**config.mk**
```make
export PLATFORM = asap7
export DESIGN_NAME = rx_nrzi_deser
export DESIGN_NICKNAME = d
export VERILOG_FILES = /design/src/rtl/usb_rx_pkg.sv /design/src/rtl/rx_word_shift.sv /design/src/rtl/rx_nrzi_deser.sv
export SDC_FILE = /design/constraint.sdc
export NUM_CORES = 1
export LEC_CHECK = 0
export ABC_CLOCK_PERIOD_IN_PS = 170
export BUFFER_PORTS_ARGS = -buffer_cell BUFx4_ASAP7_75t_R
export CAP_MARGIN = 20
export CORE_MARGIN = 1.2
export CORE_UTILIZATION = 25
export CORNER = BC
export CTS_CLUSTER_SIZE = 40
export DETAILED_ROUTE_END_ITERATION = 7
export PLACE_DENSITY = 0.51
export SYNTH_ARGS = -nofsm -noshare
export SYNTH_HDL_FRONTEND = slang
export SYNTH_SLANG_ARGS = --single-unit
```
**constraint.sdc**
```tcl
# times in ps, capacitances in fF
create_clock -name clk -period 170 [get_ports clk]
set_input_delay 25.5 -clock clk [delete_from_list [all_inputs] [get_ports clk]]
set_output_delay 25.5 -clock clk [all_outputs]
set_load 0.5 [all_outputs]
```
**src/rtl/usb_rx_pkg.sv**
```systemverilog
// Shared USB receive-path types and line constants.
// Full-speed USB values are used as the deserialiser parameter defaults.
package usb_rx_pkg;

    localparam int   USB_STUFF_LEN = 6;
    localparam logic USB_LINE_J    = 1'b1;
    localparam int   USB_BYTE_W    = 8;

    typedef enum logic [1:0] {
        IDLE = 2'd0,
        RUN  = 2'd1,
        ERR  = 2'd2
    } rx_deser_state_t;

endpackage

```
**src/rtl/rx_word_shift.sv**
```systemverilog
// Deserialising shift register with bit counter.
// Publishes each completed word on o_word with a one-cycle o_word_done strobe.
module rx_word_shift
    import usb_rx_pkg::*;
#(
    parameter int WORD_W    = USB_BYTE_W,
    parameter bit LSB_FIRST = 1'b1
) (
    input  logic              clk,
    input  logic              n_rst,
    input  logic              i_shift,
    input  logic              i_bit,
    input  logic              i_clear,
    output logic [WORD_W-1:0] o_word,
    output logic              o_word_done
);

    localparam int            CW   = $clog2(WORD_W);
    localparam logic [CW-1:0] LAST = CW'(WORD_W - 1);

    logic [WORD_W-1:0] r_shift;
    logic [WORD_W-1:0] w_next;
    logic [CW-1:0]     r_bit_cnt;
    logic [WORD_W-1:0] r_word;
    logic              r_word_done;

    // LSB-first fills from the top so the first bit ends up at bit 0.
    generate
        if (LSB_FIRST) begin : g_lsb
            assign w_next = {i_bit, r_shift[WORD_W-1:1]};
        end else begin : g_msb
            assign w_next = {r_shift[WORD_W-2:0], i_bit};
        end
    endgenerate

    always_ff @(posedge clk or negedge n_rst) begin
        if (!n_rst) begin
            r_shift     <= '0;
            r_bit_cnt   <= '0;
            r_word      <= '0;
            r_word_done <= 1'b0;
        end else begin
            r_word_done <= 1'b0;
            if (i_clear) begin
                r_shift   <= '0;
                r_bit_cnt <= '0;
            end else if (i_shift) begin
                r_shift <= w_next;
                if (r_bit_cnt == LAST) begin
                    r_bit_cnt   <= '0;
                    r_word      <= w_next;
                    r_word_done <= 1'b1;
                end else begin
                    r_bit_cnt <= r_bit_cnt + CW'(1);
                end
            end
        end
    end

    assign o_word      = r_word;
    assign o_word_done = r_word_done;

endmodule

```
**src/rtl/rx_nrzi_deser.sv**
```systemverilog
// USB receive front end: NRZI decode, bit unstuffing with stuff-error detection,
// and deserialisation into WORD_W-bit words.
module rx_nrzi_deser
    import usb_rx_pkg::*;
#(
    parameter int   WORD_W     = USB_BYTE_W,
    parameter int   STUFF_LEN  = USB_STUFF_LEN,
    parameter logic IDLE_LEVEL = USB_LINE_J,
    parameter bit   LSB_FIRST  = 1'b1
) (
    input  logic              clk,
    input  logic              n_rst,
    input  logic              shift_en,
    input  logic              dplus_sync,
    input  logic              rcving,
    output logic              d_orig,
    output logic              bit_valid,
    output logic [WORD_W-1:0] data_out,
    output logic              word_valid,
    output logic              stuff_err,
    output logic [1:0]        o_dbg_state
);

    localparam int            OW       = $clog2(STUFF_LEN + 1);
    localparam logic [OW-1:0] ONES_MAX = OW'(STUFF_LEN);

    rx_deser_state_t r_state;
    rx_deser_state_t w_state_nxt;

    logic          r_prev;
    logic [OW-1:0] r_ones;
    logic          r_d_orig;
    logic          r_bit_valid;
    logic          r_stuff_err;

    logic w_take;
    logic w_dec;
    logic w_at_max;
    logic w_data;
    logic w_stuff;
    logic w_viol;

    // ERR freezes the bit stream until the packet ends.
    assign w_take   = shift_en & rcving & (r_state != ERR);
    assign w_dec    = ~(dplus_sync ^ r_prev);
    assign w_at_max = (r_ones == ONES_MAX);
    assign w_data   = w_take & ~w_at_max;
    assign w_stuff  = w_take & w_at_max & ~w_dec;
    assign w_viol   = w_take & w_at_max & w_dec;

    always_ff @(posedge clk or negedge n_rst) begin
        if (!n_rst) begin
            r_state <= IDLE;
        end else begin
            r_state <= w_state_nxt;
        end
    end

    always_comb begin
        w_state_nxt = r_state;
        case (r_state)
            IDLE: if (rcving) w_state_nxt = RUN;
            RUN: begin
                if (!rcving) begin
                    w_state_nxt = IDLE;
                end else if (w_viol) begin
                    w_state_nxt = ERR;
                end
            end
            ERR: if (!rcving) w_state_nxt = IDLE;
            default: w_state_nxt = IDLE;
        endcase
    end

    // Line history and the ones run restart at every packet boundary.
    always_ff @(posedge clk or negedge n_rst) begin
        if (!n_rst) begin
            r_prev      <= IDLE_LEVEL;
            r_ones      <= '0;
            r_d_orig    <= 1'b0;
            r_bit_valid <= 1'b0;
            r_stuff_err <= 1'b0;
        end else if (!rcving) begin
            r_prev      <= IDLE_LEVEL;
            r_ones      <= '0;
            r_bit_valid <= 1'b0;
            r_stuff_err <= 1'b0;
        end else begin
            r_bit_valid <= w_data;
            if (w_take) begin
                r_prev <= dplus_sync;
            end
            if (w_data) begin
                r_d_orig <= w_dec;
                r_ones   <= w_dec ? (r_ones + OW'(1)) : '0;
            end
            if (w_stuff) begin
                r_ones <= '0;
            end
            if (w_viol) begin
                r_stuff_err <= 1'b1;
            end
        end
    end

    rx_word_shift #(
        .WORD_W   (WORD_W),
        .LSB_FIRST(LSB_FIRST)
    ) u_word_shift (
        .clk        (clk),
        .n_rst      (n_rst),
        .i_shift    (w_data),
        .i_bit      (w_dec),
        .i_clear    (~rcving),
        .o_word     (data_out),
        .o_word_done(word_valid)
    );

    assign d_orig      = r_d_orig;
    assign bit_valid   = r_bit_valid;
    assign stuff_err   = r_stuff_err;
    assign o_dbg_state = r_state;

endmodule
```
**asap7_excerpts/config.mk**
```make
# Some lines of asap7/config.mk
# The design's config.mk overrides what is set with ?=.
export DONT_USE_CELLS          = *x1p*_ASAP7* *xp*_ASAP7*
export DONT_USE_CELLS          += SDF* ICG*
export IO_PLACER_H             ?= M4
export IO_PLACER_V             ?= M5
export PLACE_DENSITY ?= 0.60
export MIN_ROUTING_LAYER       ?= M2
export MIN_CLK_ROUTING_LAYER   ?= M4
export MAX_ROUTING_LAYER       ?= M7
```
**asap7_excerpts/tech.lef**
```lef
# Some lines of asap7/lef/asap7_tech_1x_201209.lef
LAYER M2
  TYPE ROUTING ;
  DIRECTION HORIZONTAL ;
  WIDTH 0.018 ;
  PITCH 0.045 0.036 ;
END M2
LAYER M3
  TYPE ROUTING ;
  DIRECTION VERTICAL ;
  PITCH 0.036 ;
  WIDTH 0.018 ;
END M3
LAYER M4
  TYPE ROUTING ;
  DIRECTION HORIZONTAL ;
  PITCH 0.048 ;
  WIDTH 0.024 ;
END M4
LAYER M5
  TYPE ROUTING ;
  DIRECTION VERTICAL ;
  PITCH 0.048 ;
  WIDTH 0.024 ;
END M5
LAYER M6
  TYPE ROUTING ;
  DIRECTION HORIZONTAL ;
  PITCH 0.064 ;
  WIDTH 0.032 ;
END M6
LAYER M7
  TYPE ROUTING ;
  DIRECTION VERTICAL ;
  PITCH 0.064 ;
  WIDTH 0.032 ;
  TYPE ROUTING ;
  DIRECTION VERTICAL ;
END M7
# Some lines of asap7/lef/asap7sc7p5t_28_R_1x_220121a.lef
SITE asap7sc7p5t
  CLASS CORE ;
  SIZE 0.054 BY 0.270 ;
END asap7sc7p5t
```
**asap7_excerpts/setRC.tcl**
```tcl
# Some lines of asap7/setRC.tcl
# Resistance in kohm and capacitance in fF, per um of wire. Final timing uses extracted values instead.
set_layer_rc -layer M2 -resistance 4.62311E-02 -capacitance 1.84542E-01
set_layer_rc -layer M3 -resistance 3.63251E-02 -capacitance 1.53955E-01
set_layer_rc -layer M4 -resistance 2.03083E-02 -capacitance 1.89434E-01
set_layer_rc -layer M5 -resistance 1.93005E-02 -capacitance 1.71593E-01
set_layer_rc -layer M6 -resistance 1.18619E-02 -capacitance 1.76146E-01
set_layer_rc -layer M7 -resistance 1.25311E-02 -capacitance 1.47030E-01
set_wire_rc -signal -resistance 3.23151E-02 -capacitance 1.73323E-01
set_wire_rc -clock -resistance 5.13971E-02 -capacitance 1.44549E-01
```
**asap7_excerpts/cells.lib**
```liberty
/* An excerpt, not the whole library; the values are those that the flow read. Cells: for some kinds
   of gate, the type with the most instances after synthesis. Some cells of the worst setup path
   after layout are included. Some of that path's arcs have their delay table, in full. The other
   tables are samples, cut to their first index points. All files have the units and conditions of
   the first. Everything else is left out. */
/* asap7/lib/NLDM/asap7sc7p5t_AO_RVT_FF_nldm_211120.lib.gz */
library (asap7sc7p5t_AO_RVT_FF_nldm_211120) {
  delay_model : table_lookup;
  capacitive_load_unit (1,ff);
  leakage_power_unit : "1pW";
  time_unit : "1ps";
  voltage_unit : "1V";
  input_threshold_pct_fall : 50;
  input_threshold_pct_rise : 50;
  nom_temperature : 0;
  nom_voltage : 0.77;
  output_threshold_pct_fall : 50;
  output_threshold_pct_rise : 50;
  slew_lower_threshold_pct_fall : 10;
  slew_lower_threshold_pct_rise : 10;
  slew_upper_threshold_pct_fall : 90;
  slew_upper_threshold_pct_rise : 90;
  operating_conditions (PVT_0P77V_0C) {
    process : 1;
    temperature : 0;
    voltage : 0.77;
  }
  cell (AO21x1_ASAP7_75t_R) {
    area : 0.08748;
    leakage_power () {
      value : 82.0151;
    }
    pin (Y) {
      direction : output;
      function : "(A1 * A2) + (B)";
      max_capacitance : 46.08;
    }
    pin (A1) {
      direction : input;
      capacitance : 0.620008;
      rise_capacitance : 0.620008;
      fall_capacitance : 0.611597;
    }
    pin (A2) {
      direction : input;
      capacitance : 0.634173;
      rise_capacitance : 0.634173;
      fall_capacitance : 0.634001;
    }
    pin (B) {
      direction : input;
      capacitance : 0.634463;
      rise_capacitance : 0.626818;
      fall_capacitance : 0.634463;
    }
  }
}
/* asap7/lib/NLDM/asap7sc7p5t_INVBUF_RVT_FF_nldm_220122.lib.gz */
library (asap7sc7p5t_INVBUF_RVT_FF_nldm_211120) {
  lu_table_template (delay_template_7x7_x1) {
    variable_1 : input_net_transition;
    variable_2 : total_output_net_capacitance;
  }
  cell (BUFx3_ASAP7_75t_R) {
    area : 0.08748;
    pin (Y) {
      direction : output;
      function : "A";
      max_capacitance : 92.16;
      timing () {
        related_pin : "A";
        timing_sense : positive_unate;
        timing_type : combinational;
        cell_rise (delay_template_7x7_x1) {
          index_1 ("5, 10, 20, 40, 80, 160, 320");
          index_2 ("1.44, 2.88, 5.76, 11.52, 23.04, 46.08, 92.16");
          values ( \
            "11.5991, 13.2707, 16.1685, 21.4832, 31.7658, 52.1587, 92.8633", \
            "13.1278, 14.7776, 17.6644, 22.9715, 33.2555, 53.6453, 94.3518", \
            "15.8255, 17.495, 20.3944, 25.6585, 35.9459, 56.3511, 97.0527", \
            "19.397, 21.1285, 24.0605, 29.4169, 39.6587, 60.0748, 100.767", \
            "24.01, 25.8579, 28.8689, 34.2457, 44.549, 64.9698, 105.804", \
            "29.7434, 31.8028, 35.0564, 40.4207, 50.6544, 71.1613, 111.883", \
            "36.184, 38.5544, 42.1955, 48.0169, 58.3653, 78.6883, 119.356" \
          );
        }
      }
    }
    pin (A) {
      direction : input;
      capacitance : 0.693513;
      rise_capacitance : 0.693366;
      fall_capacitance : 0.693513;
    }
  }
  cell (INVx1_ASAP7_75t_R) {
    area : 0.04374;
    leakage_power () {
      value : 32.6162;
    }
    pin (Y) {
      direction : output;
      function : "!A";
      max_capacitance : 46.08;
      timing () {
        related_pin : "A";
        timing_sense : negative_unate;
        timing_type : combinational;
        cell_rise (delay_template_7x7_x1) {
          index_1 ("5, 10, 20, 40, 80, 160, 320");
          index_2 ("0.72, 1.44, 2.88, 5.76, 11.52, 23.04, 46.08");
          values ( \
            "5.14806, 7.10554, 10.9386, 18.4988, 33.611, 63.8098, 124.057", \
            "6.61307, 8.77241, 12.5882, 20.1878, 35.2695, 65.3812, 125.717", \
            "8.68634, 11.5546, 16.0743, 23.6779, 38.7117, 68.7532, 129.057", \
            "11.5826, 15.3862, 21.4407, 30.6086, 45.8807, 76.0423, 136.01", \
            "15.5679, 20.7902, 28.861, 41.2033, 59.6935, 89.9615, 149.886", \
            "21.3729, 28.3053, 39.0587, 55.8996, 80.5968, 117.616, 178.899", \
            "30.1036, 39.2435, 53.6985, 75.924, 109.691, 159.007, 233.942" \
          );
        }
      }
    }
    pin (A) {
      direction : input;
      capacitance : 0.683716;
      rise_capacitance : 0.683678;
      fall_capacitance : 0.683716;
    }
  }
}
/* asap7/lib/NLDM/asap7sc7p5t_OA_RVT_FF_nldm_211120.lib.gz */
library (asap7sc7p5t_OA_RVT_FF_nldm_211120) {
  cell (OA211x2_ASAP7_75t_R) {
    area : 0.11664;
    leakage_power () {
      value : 109.87;
    }
    pin (Y) {
      direction : output;
      function : "(A1 * B * C) + (A2 * B * C)";
      max_capacitance : 92.16;
    }
    pin (A1) {
      direction : input;
      capacitance : 0.541166;
      rise_capacitance : 0.536639;
      fall_capacitance : 0.541166;
    }
    pin (A2) {
      direction : input;
      capacitance : 0.570419;
      rise_capacitance : 0.570067;
      fall_capacitance : 0.570419;
    }
    pin (B) {
      direction : input;
      capacitance : 0.437017;
      rise_capacitance : 0.437017;
      fall_capacitance : 0.430291;
    }
    pin (C) {
      direction : input;
      capacitance : 0.447261;
      rise_capacitance : 0.447261;
      fall_capacitance : 0.439142;
    }
  }
}
/* asap7/lib/NLDM/asap7sc7p5t_SIMPLE_RVT_FF_nldm_211120.lib.gz */
library (asap7sc7p5t_SIMPLE_RVT_FF_nldm_250407) {
  lu_table_template (delay_template_7x7) {
    variable_1 : input_net_transition;
    variable_2 : total_output_net_capacitance;
  }
  cell (AND3x1_ASAP7_75t_R) {
    area : 0.08748;
    pin (Y) {
      direction : output;
      function : "(A * B * C)";
      max_capacitance : 46.08;
      timing () {
        related_pin : "C";
        timing_sense : positive_unate;
        timing_type : combinational;
        cell_rise (delay_template_7x7) {
          index_1 ("5, 10, 20, 40, 80, 160, 320");
          index_2 ("0.72, 1.44, 2.88, 5.76, 11.52, 23.04, 46.08");
          values ( \
            "17.1344, 19.7394, 24.1915, 32.1907, 47.435, 77.6336, 137.918", \
            "17.804, 20.4043, 24.8589, 32.8505, 48.1122, 78.3154, 138.603", \
            "19.0026, 21.6116, 26.0782, 34.0846, 49.3432, 79.5548, 139.834", \
            "20.7297, 23.4116, 27.9541, 36.0842, 51.4143, 81.6178, 141.896", \
            "23.4045, 26.1564, 30.7353, 38.9204, 54.353, 84.6764, 144.965", \
            "27.0181, 29.9648, 34.7576, 43.1155, 58.604, 88.9535, 149.403", \
            "31.4445, 34.7351, 39.9432, 48.6956, 64.5387, 95.1238, 155.654" \
          );
        }
      }
    }
    pin (A) {
      direction : input;
      capacitance : 0.653322;
      rise_capacitance : 0.652422;
      fall_capacitance : 0.653322;
    }
    pin (B) {
      direction : input;
      capacitance : 0.612447;
      rise_capacitance : 0.612447;
      fall_capacitance : 0.601276;
    }
    pin (C) {
      direction : input;
      capacitance : 0.645417;
      rise_capacitance : 0.645417;
      fall_capacitance : 0.633478;
    }
  }
  cell (AND4x1_ASAP7_75t_R) {
    area : 0.10206;
    cell_leakage_power : 60.849;
    leakage_power () {
      value : 60.849;
    }
    pin (Y) {
      direction : output;
      function : "(A * B * C * D)";
      max_capacitance : 46.08;
    }
    pin (A) {
      direction : input;
      capacitance : 0.65759;
      rise_capacitance : 0.656388;
      fall_capacitance : 0.65759;
    }
    pin (B) {
      direction : input;
      capacitance : 0.613859;
      rise_capacitance : 0.613859;
      fall_capacitance : 0.603316;
    }
    pin (C) {
      direction : input;
      capacitance : 0.612111;
      rise_capacitance : 0.612111;
      fall_capacitance : 0.600632;
    }
    pin (D) {
      direction : input;
      capacitance : 0.630056;
      rise_capacitance : 0.630056;
      fall_capacitance : 0.617848;
    }
  }
}
/* asap7/lib/NLDM/asap7sc7p5t_SEQ_RVT_FF_nldm_220123.lib */
library (asap7sc7p5t_SEQ_RVT_FF_nldm_220123) {
  power_lut_template (passive_power_template_7x1) {
    variable_1 : input_transition_time;
  }
  cell (DFFASRHQNx1_ASAP7_75t_R) {
    area : 0.37908;
    leakage_power () {
      value : 190.671;
    }
    pin (QN) {
      direction : output;
      function : "IQN";
      max_capacitance : 46.08;
    }
    pin (CLK) {
      direction : input;
      capacitance : 0.503152;
      rise_capacitance : 0.503152;
      fall_capacitance : 0.502958;
      internal_power () {
        when : "(!D * !RESETN * !SETN * !QN)";
        rise_power (passive_power_template_7x1) {
          index_1 ("5, 10, 20");
          values ( \
            "0.3345, 0.32966, 0.324972" \
          );
        }
      }
    }
    pin (D) {
      direction : input;
      capacitance : 0.623429;
      rise_capacitance : 0.623429;
      fall_capacitance : 0.620511;
    }
    pin (RESETN) {
      direction : input;
      capacitance : 0.802909;
      rise_capacitance : 0.802909;
      fall_capacitance : 0.800303;
    }
    pin (SETN) {
      direction : input;
      capacitance : 1.16446;
      rise_capacitance : 1.16211;
      fall_capacitance : 1.16446;
    }
    ff (IQN,IQNN) {
      clear : "!SETN";
      clocked_on : "CLK";
      next_state : "!D";
      preset : "!RESETN";
    }
  }
}
```
* Word level (Yosys, flattened, before mapping)
Cells that the tools add are included.
** Word-level totals
- Register bits after elaboration :: 29
- Input port bits :: 5
- Output and inout bits :: 14
- Logic and storage cells :: 59
** Operators by class
- $add $sub $neg :: 2
- Equality and inequality tests :: 12
- Multiplexer cells :: 22
- Bitwise logic cells :: 9
- Reductions and logical operators :: 4
** Operator list (number)
- 3-bit two-way mux :: 7
- 8-bit two-way mux :: 2
- 1-bit two-way mux :: 8
- 2-bit two-way mux :: 4
- 3-bit by 1-bit adder with 3-bit output, second input constant :: 2
- 1-bit bitwise AND :: 6
- 3-bit == test, second input constant :: 2
- 2-bit by 1-bit inequality test with 1-bit output, second input constant :: 3
- 2-bit inequality test, second input constant :: 3
- 2-bit one-hot mux with 3 select lines :: 1
- 3-bit AND reduction :: 2
- 3-bit by 1-bit inequality test with 1-bit output, second input constant :: 1
- 3-bit inequality test, second input constant :: 1
- 2-bit by 1-bit == test with 1-bit output, second input constant :: 1
- 2-bit == test, second input constant :: 1
- 2-bit zero test :: 1
- 1-bit inverter :: 2
- 2-bit AND reduction :: 1
- 1-bit XOR :: 1

* Depth between registers and ports, before layout
- Depth in word-level cells :: 7
- Depth in mapped cells :: 6
- Mapped depth without buffers :: 5

* Cells and area by module
Synthesis repeated with hierarchy kept, for this count alone.
** Unflattened totals
- Cell total of the unflattened synthesis :: 137
- Area total of the unflattened synthesis :: 20.281 sq um
** By module, submodules not included
- rx_word_shift :: times used 1, cells each 87, area each 13.282 sq um, seq. area each 7.203 sq um
- rx_nrzi_deser :: times used 1, cells each 50, area each 6.998 sq um, seq. area each 3.412 sq um

* Worst setup path before layout
OpenSTA, ideal clock, no wires.
- Kind :: register -> register
- From :: register r_ones[0]
- To :: register u_word_shift.r_bit_cnt[2]
- Library setup time :: 14.8 ps
- Arrival time :: 152.1 ps
- Data required time :: 155.2 ps
- Slack :: 3.1 ps
- Stages on the path, launching flop included :: 7
- Buffers on the path :: 2
- Clock period less this slack :: 166.9 ps
- Cells stage by stage :: DFFASRHQNx1 > INVx1 > OR3x1 > BUFx3 > BUFx2 > AO31x2 > AND3x2
** On the way
- Longest elaborated chain between the ends :: 4
** RTL lines
- start, declared :: RTL line rx_nrzi_deser.sv:31 : logic [OW-1:0] r_ones;
- start signal, assigned :: RTL line rx_nrzi_deser.sv:95 : r_ones <= w_dec ? (r_ones + OW'(1)) : '0;
- 3-bit == test :: RTL line rx_nrzi_deser.sv:46 : assign w_at_max = (r_ones == ONES_MAX);
- 1-bit inverter :: RTL line rx_nrzi_deser.sv:47 : assign w_data = w_take & ~w_at_max;
- 1-bit bitwise AND :: RTL line rx_nrzi_deser.sv:47
- 2-bit by 1-bit inequality test with 1-bit output (no source line)
- end signal, assigned :: RTL line rx_word_shift.sv:54 : r_bit_cnt <= r_bit_cnt + CW'(1);
- end, declared :: RTL line rx_word_shift.sv:23 : logic [CW-1:0] r_bit_cnt;
No other way between the ends.
A chain may end at the register's enable or synchronous reset.

* Worst setup path after layout
- From :: register r_ones[1]
- To :: register u_word_shift.r_bit_cnt[2]
Same word-level chain as after synthesis.

* Cells and area after synthesis, for the excerpt's cell types
** Instances and area
- DFFASRHQNx1 :: number 28, total area 10.614 sq um
- INVx1 :: number 27, total area 1.181 sq um
- AND4x1 :: number 10, total area 1.021 sq um
- AO21x1 :: number 10, total area 0.875 sq um
- AND3x1 :: number 8, total area 0.700 sq um
- OA211x2 :: number 7, total area 0.816 sq um
- BUFx3 :: number 3, total area 0.262 sq um
- other types (20) :: number 42, total area 4.418 sq um
- total :: number 135, total area 19.887 sq um

* Slew, load and delay along the final worst setup path
With extracted wires. A load is pins plus wire; the timer also models wire resistance, so a delay can differ from the table's value at that load.
** Launch
- Kind :: register -> register
- Clock arrival at the launching flip-flop :: 38.5 ps
** Arc by arc
- DFFASRHQNx1 :: timing arc CLK->QN, transitions rise->fall, wire delay to the input 0.0 ps, slew at the input 35.5 ps, output load 2.94 fF, cell delay 54.4 ps
- INVx1 :: timing arc A->Y, transitions fall->rise, wire delay to the input 0.3 ps, slew at the input 27.6 ps, output load 2.21 fF, cell delay 15.7 ps
- AND3x1 :: timing arc C->Y, transitions rise->rise, wire delay to the input 0.1 ps, slew at the input 20.0 ps, output load 1.69 fF, cell delay 22.3 ps
- OR5x1 :: timing arc E->Y, transitions rise->rise, wire delay to the input 0.2 ps, slew at the input 15.2 ps, output load 2.48 fF, cell delay 23.1 ps
- BUFx3 :: timing arc A->Y, transitions rise->rise, wire delay to the input 0.2 ps, slew at the input 18.5 ps, output load 5.07 fF, cell delay 19.2 ps
- AND3x2 :: timing arc B->Y, transitions rise->rise, wire delay to the input 0.3 ps, slew at the input 13.8 ps, output load 0.68 fF, cell delay 20.7 ps
** End of the path
- Arrival time :: 194.9 ps
- Data required time :: 196.4 ps
- Slack :: 1.5 ps

==> run metrics <==
Final Skew=4.233 ps; remaining antenna violation count=0; CTS Buffer Depth=2; 1st-iter DRT viols=34; Area Overhead vs Synth=32.04%; worst r2r path cells=5; I/O pins=19; # rows=32; sequential element share of the synthesized area=53.37%; die width=11.32 µm; Worst Setup End Kind=register; count leader, synth=DFFASRHQNx1; unique cell type count in the Yosys netlist=27; CTS Root Cell=BUFx2; total power=0.3688 mW; drt pass-1 iters=3; Die Span Y=11.32 µm; Syn Area/Cell=0.1473 µm²; routed wire length=346 µm; Leak Pwr=14.46 nW; # DRC=0; Placed Cells=249; Clk pin slew, worst setup/hold paths=36 ps; Antenna diodes=0; launch point of the worst reg-to-reg path=r_ones[1]$_DFFE_PN0P_; gr usage total=3.686%; Commonest cells post-synth=DFFASRHQNx1, INVx1, AND4x1, AO21x1, AOI21x1; WHS=12.06 ps; Slew headroom=82.63%; filler instances=393; Synth Warn #=1; Via density=5.069; Peak Freq=5934 MHz; status=complete, no violations; post-DR wirelength/cell=1.326 µm; pwr/cell area=14050 nW/µm²; Place WS=9.286 ps; H-tree levels=1; synth top area cells=DFFASRHQNx1, INVx1, AOI21x1; Worst Hold Class=primary input to async pin; Tmin final=168.5 ps; reg2reg end=u_word_shift.r_bit_cnt[2]$_DFFE_PN0P_; post-route setup slack=1.492 ps; top cell type by total area after synthesis=DFFASRHQNx1; unrepaired setup endpoints after global routing=true; r2r setup slk=1 ps; Final Hold Viols=0; max-cap viol count=0; Multi-input gate area=7.071 µm²; final setup fails=0; Final Util=34.32%; Crit path arrival time=195 ps; port buffer count=18; CTS Buf Count=3; async set-or-reset flop fraction in the synthesized netlist=100.0%; fin crit share=99.12%; WS Path Type=register to register; share of cells above drive strength 1=34.01%; Worst IR Drop VDD=3.831 mV; vias in the first global route=1303; GPL Wtd Cong=0.5056; measured slew at the worst slew-check pin=55.59 ps; die area=128.1 µm²; global-route wire length before repair=603 µm; Placement Cell Area=25.31 µm²; Cell Count, Final, Fillers Out=261; Overflow after GRT=0; fin area=26.26 µm²; worst skew pair latency=39 ps; Worst EP required=196 ps; Post-Syn Area=19.89 µm²; DR vias=1323; cell count after synthesis=135; largest net degree at the start of global routing=29; initial core utilization=25.99%; Final nets=203; #FFs+latches synth=28; CTS tree=built; Reg area=10.61 µm²; post-synth top area share=53.37%; crit-path max FO=5; total negative setup slack=0 ps; hpwl dp=257.9 µm; Core Area=76.52 µm²; fin. max-slew vios=0; Critical Path Start Type=register; Main synth FF type=DFFASRHQNx1; clk sinks=28
[area by class of cell]
class                      instances  share of cell area (%)
sequential                        28                   40.42
tap                               64                   7.107
inverter                          30                   5.275
timing repair buffer              39                   14.49
multi-input combinational         68                   26.93
tie                               28                   4.664
clock buffer                       3                  0.8329
clock inverter                     1                  0.2776
[layout by cell type, fill, tap and decap left out]
cell type,instances
AND3x1,8
INVx1,27
AND2x2,4
AO21x1,10
BUFx3,15
TIEHIx1,28
INVx4,1
BUFx4,18
AO32x1,1
BUFx6f,3
OAI21x1,1
OA21x2,6
AND3x2,1
INVx2,2
OR5x1,1
INVx3,1
AO31x2,1
XOR2x2,1
DFFASRHQNx1,28
NOR2x1,1
NAND2x1,1
AND4x1,10
AND5x1,1
AOI21x1,9
OR3x1,3
OR4x1,1
BUFx2,6
NAND2x2,1
OA211x2,7
[routing by layer]
layer  global-route usage, %  up-vias  routed length (µm)
M1                         -      546                   -
M2                     8.473      720                 151
M3                     7.055       44                 163
M4                     1.501       11                  23
M5                    0.9921        2                   8
M6                         0        0                   0
M7                         0        -                   0
[how the worst max path moves through the flow]
stage                                          start  cells after the start                               endpoint  slack, ps
after floorplan                r_ones[0]$_DFFE_PN0P_                      6  u_word_shift.r_bit_cnt[2]$_DFFE_PN0P_          3
after global placement         r_ones[0]$_DFFE_PN0P_                      5    u_word_shift.r_shift[6]$_DFFE_PN0P_          9
after detailed placement  o_dbg_state[1]$_DFFE_PN0P_                      6     u_word_shift.o_word[6]$_DFFE_PN0P_          9
after CTS                 o_dbg_state[1]$_DFFE_PN0P_                      6     u_word_shift.o_word[6]$_DFFE_PN0P_          2
after global routing      o_dbg_state[1]$_DFFE_PN0P_                      6     u_word_shift.o_word[7]$_DFFE_PN0P_         -4
final                          r_ones[1]$_DFFE_PN0P_                      5  u_word_shift.r_bit_cnt[2]$_DFFE_PN0P_          1
[where the power goes]
group / internal [mW] / leakage, nW / switching [mW]
combinational: 0.0349 / 11.1 / 0.0366
clock: 0.0280 / 0.179 / 0.0770
sequential: 0.186 / 3.17 / 0.00651
[flip-flops by register name (all words and copies together), names as in the netlist, 2 cells and up]
name                    count
u_word_shift.o_word         8
o_dbg_state                 2
u_word_shift.r_shift        7
r_ones                      3
u_word_shift.r_bit_cnt      3
[worst max-delay path, cell delays in order (launching register included)]
cell	delay, ps
DFFASRHQNx1	54
INVx1	16
AND3x1	22
OR5x1	23
BUFx3	19
AND3x2	21
[repair_timing]
action                                 in CTS  in global routing
endpoints found under the hold margin      28                  7
hold buffers                                1                  2
gates resized for setup                     0                  1
setup endpoints to repair                   0                  8
setup buffers                               0                  4
[cell families after synthesis]
kind of cell              Yosys count  synth area share [%]
DFF                                28                 53.37
AOI/OAI and AO/OA                  35                 19.21
buffers and inverters              38                 10.85
other                               1                0.2199
xor gates and xnor gates            1                0.8065
and+or+nand+nor                    32                 15.54
No activity file was read; power rests on OpenSTA's default activity.
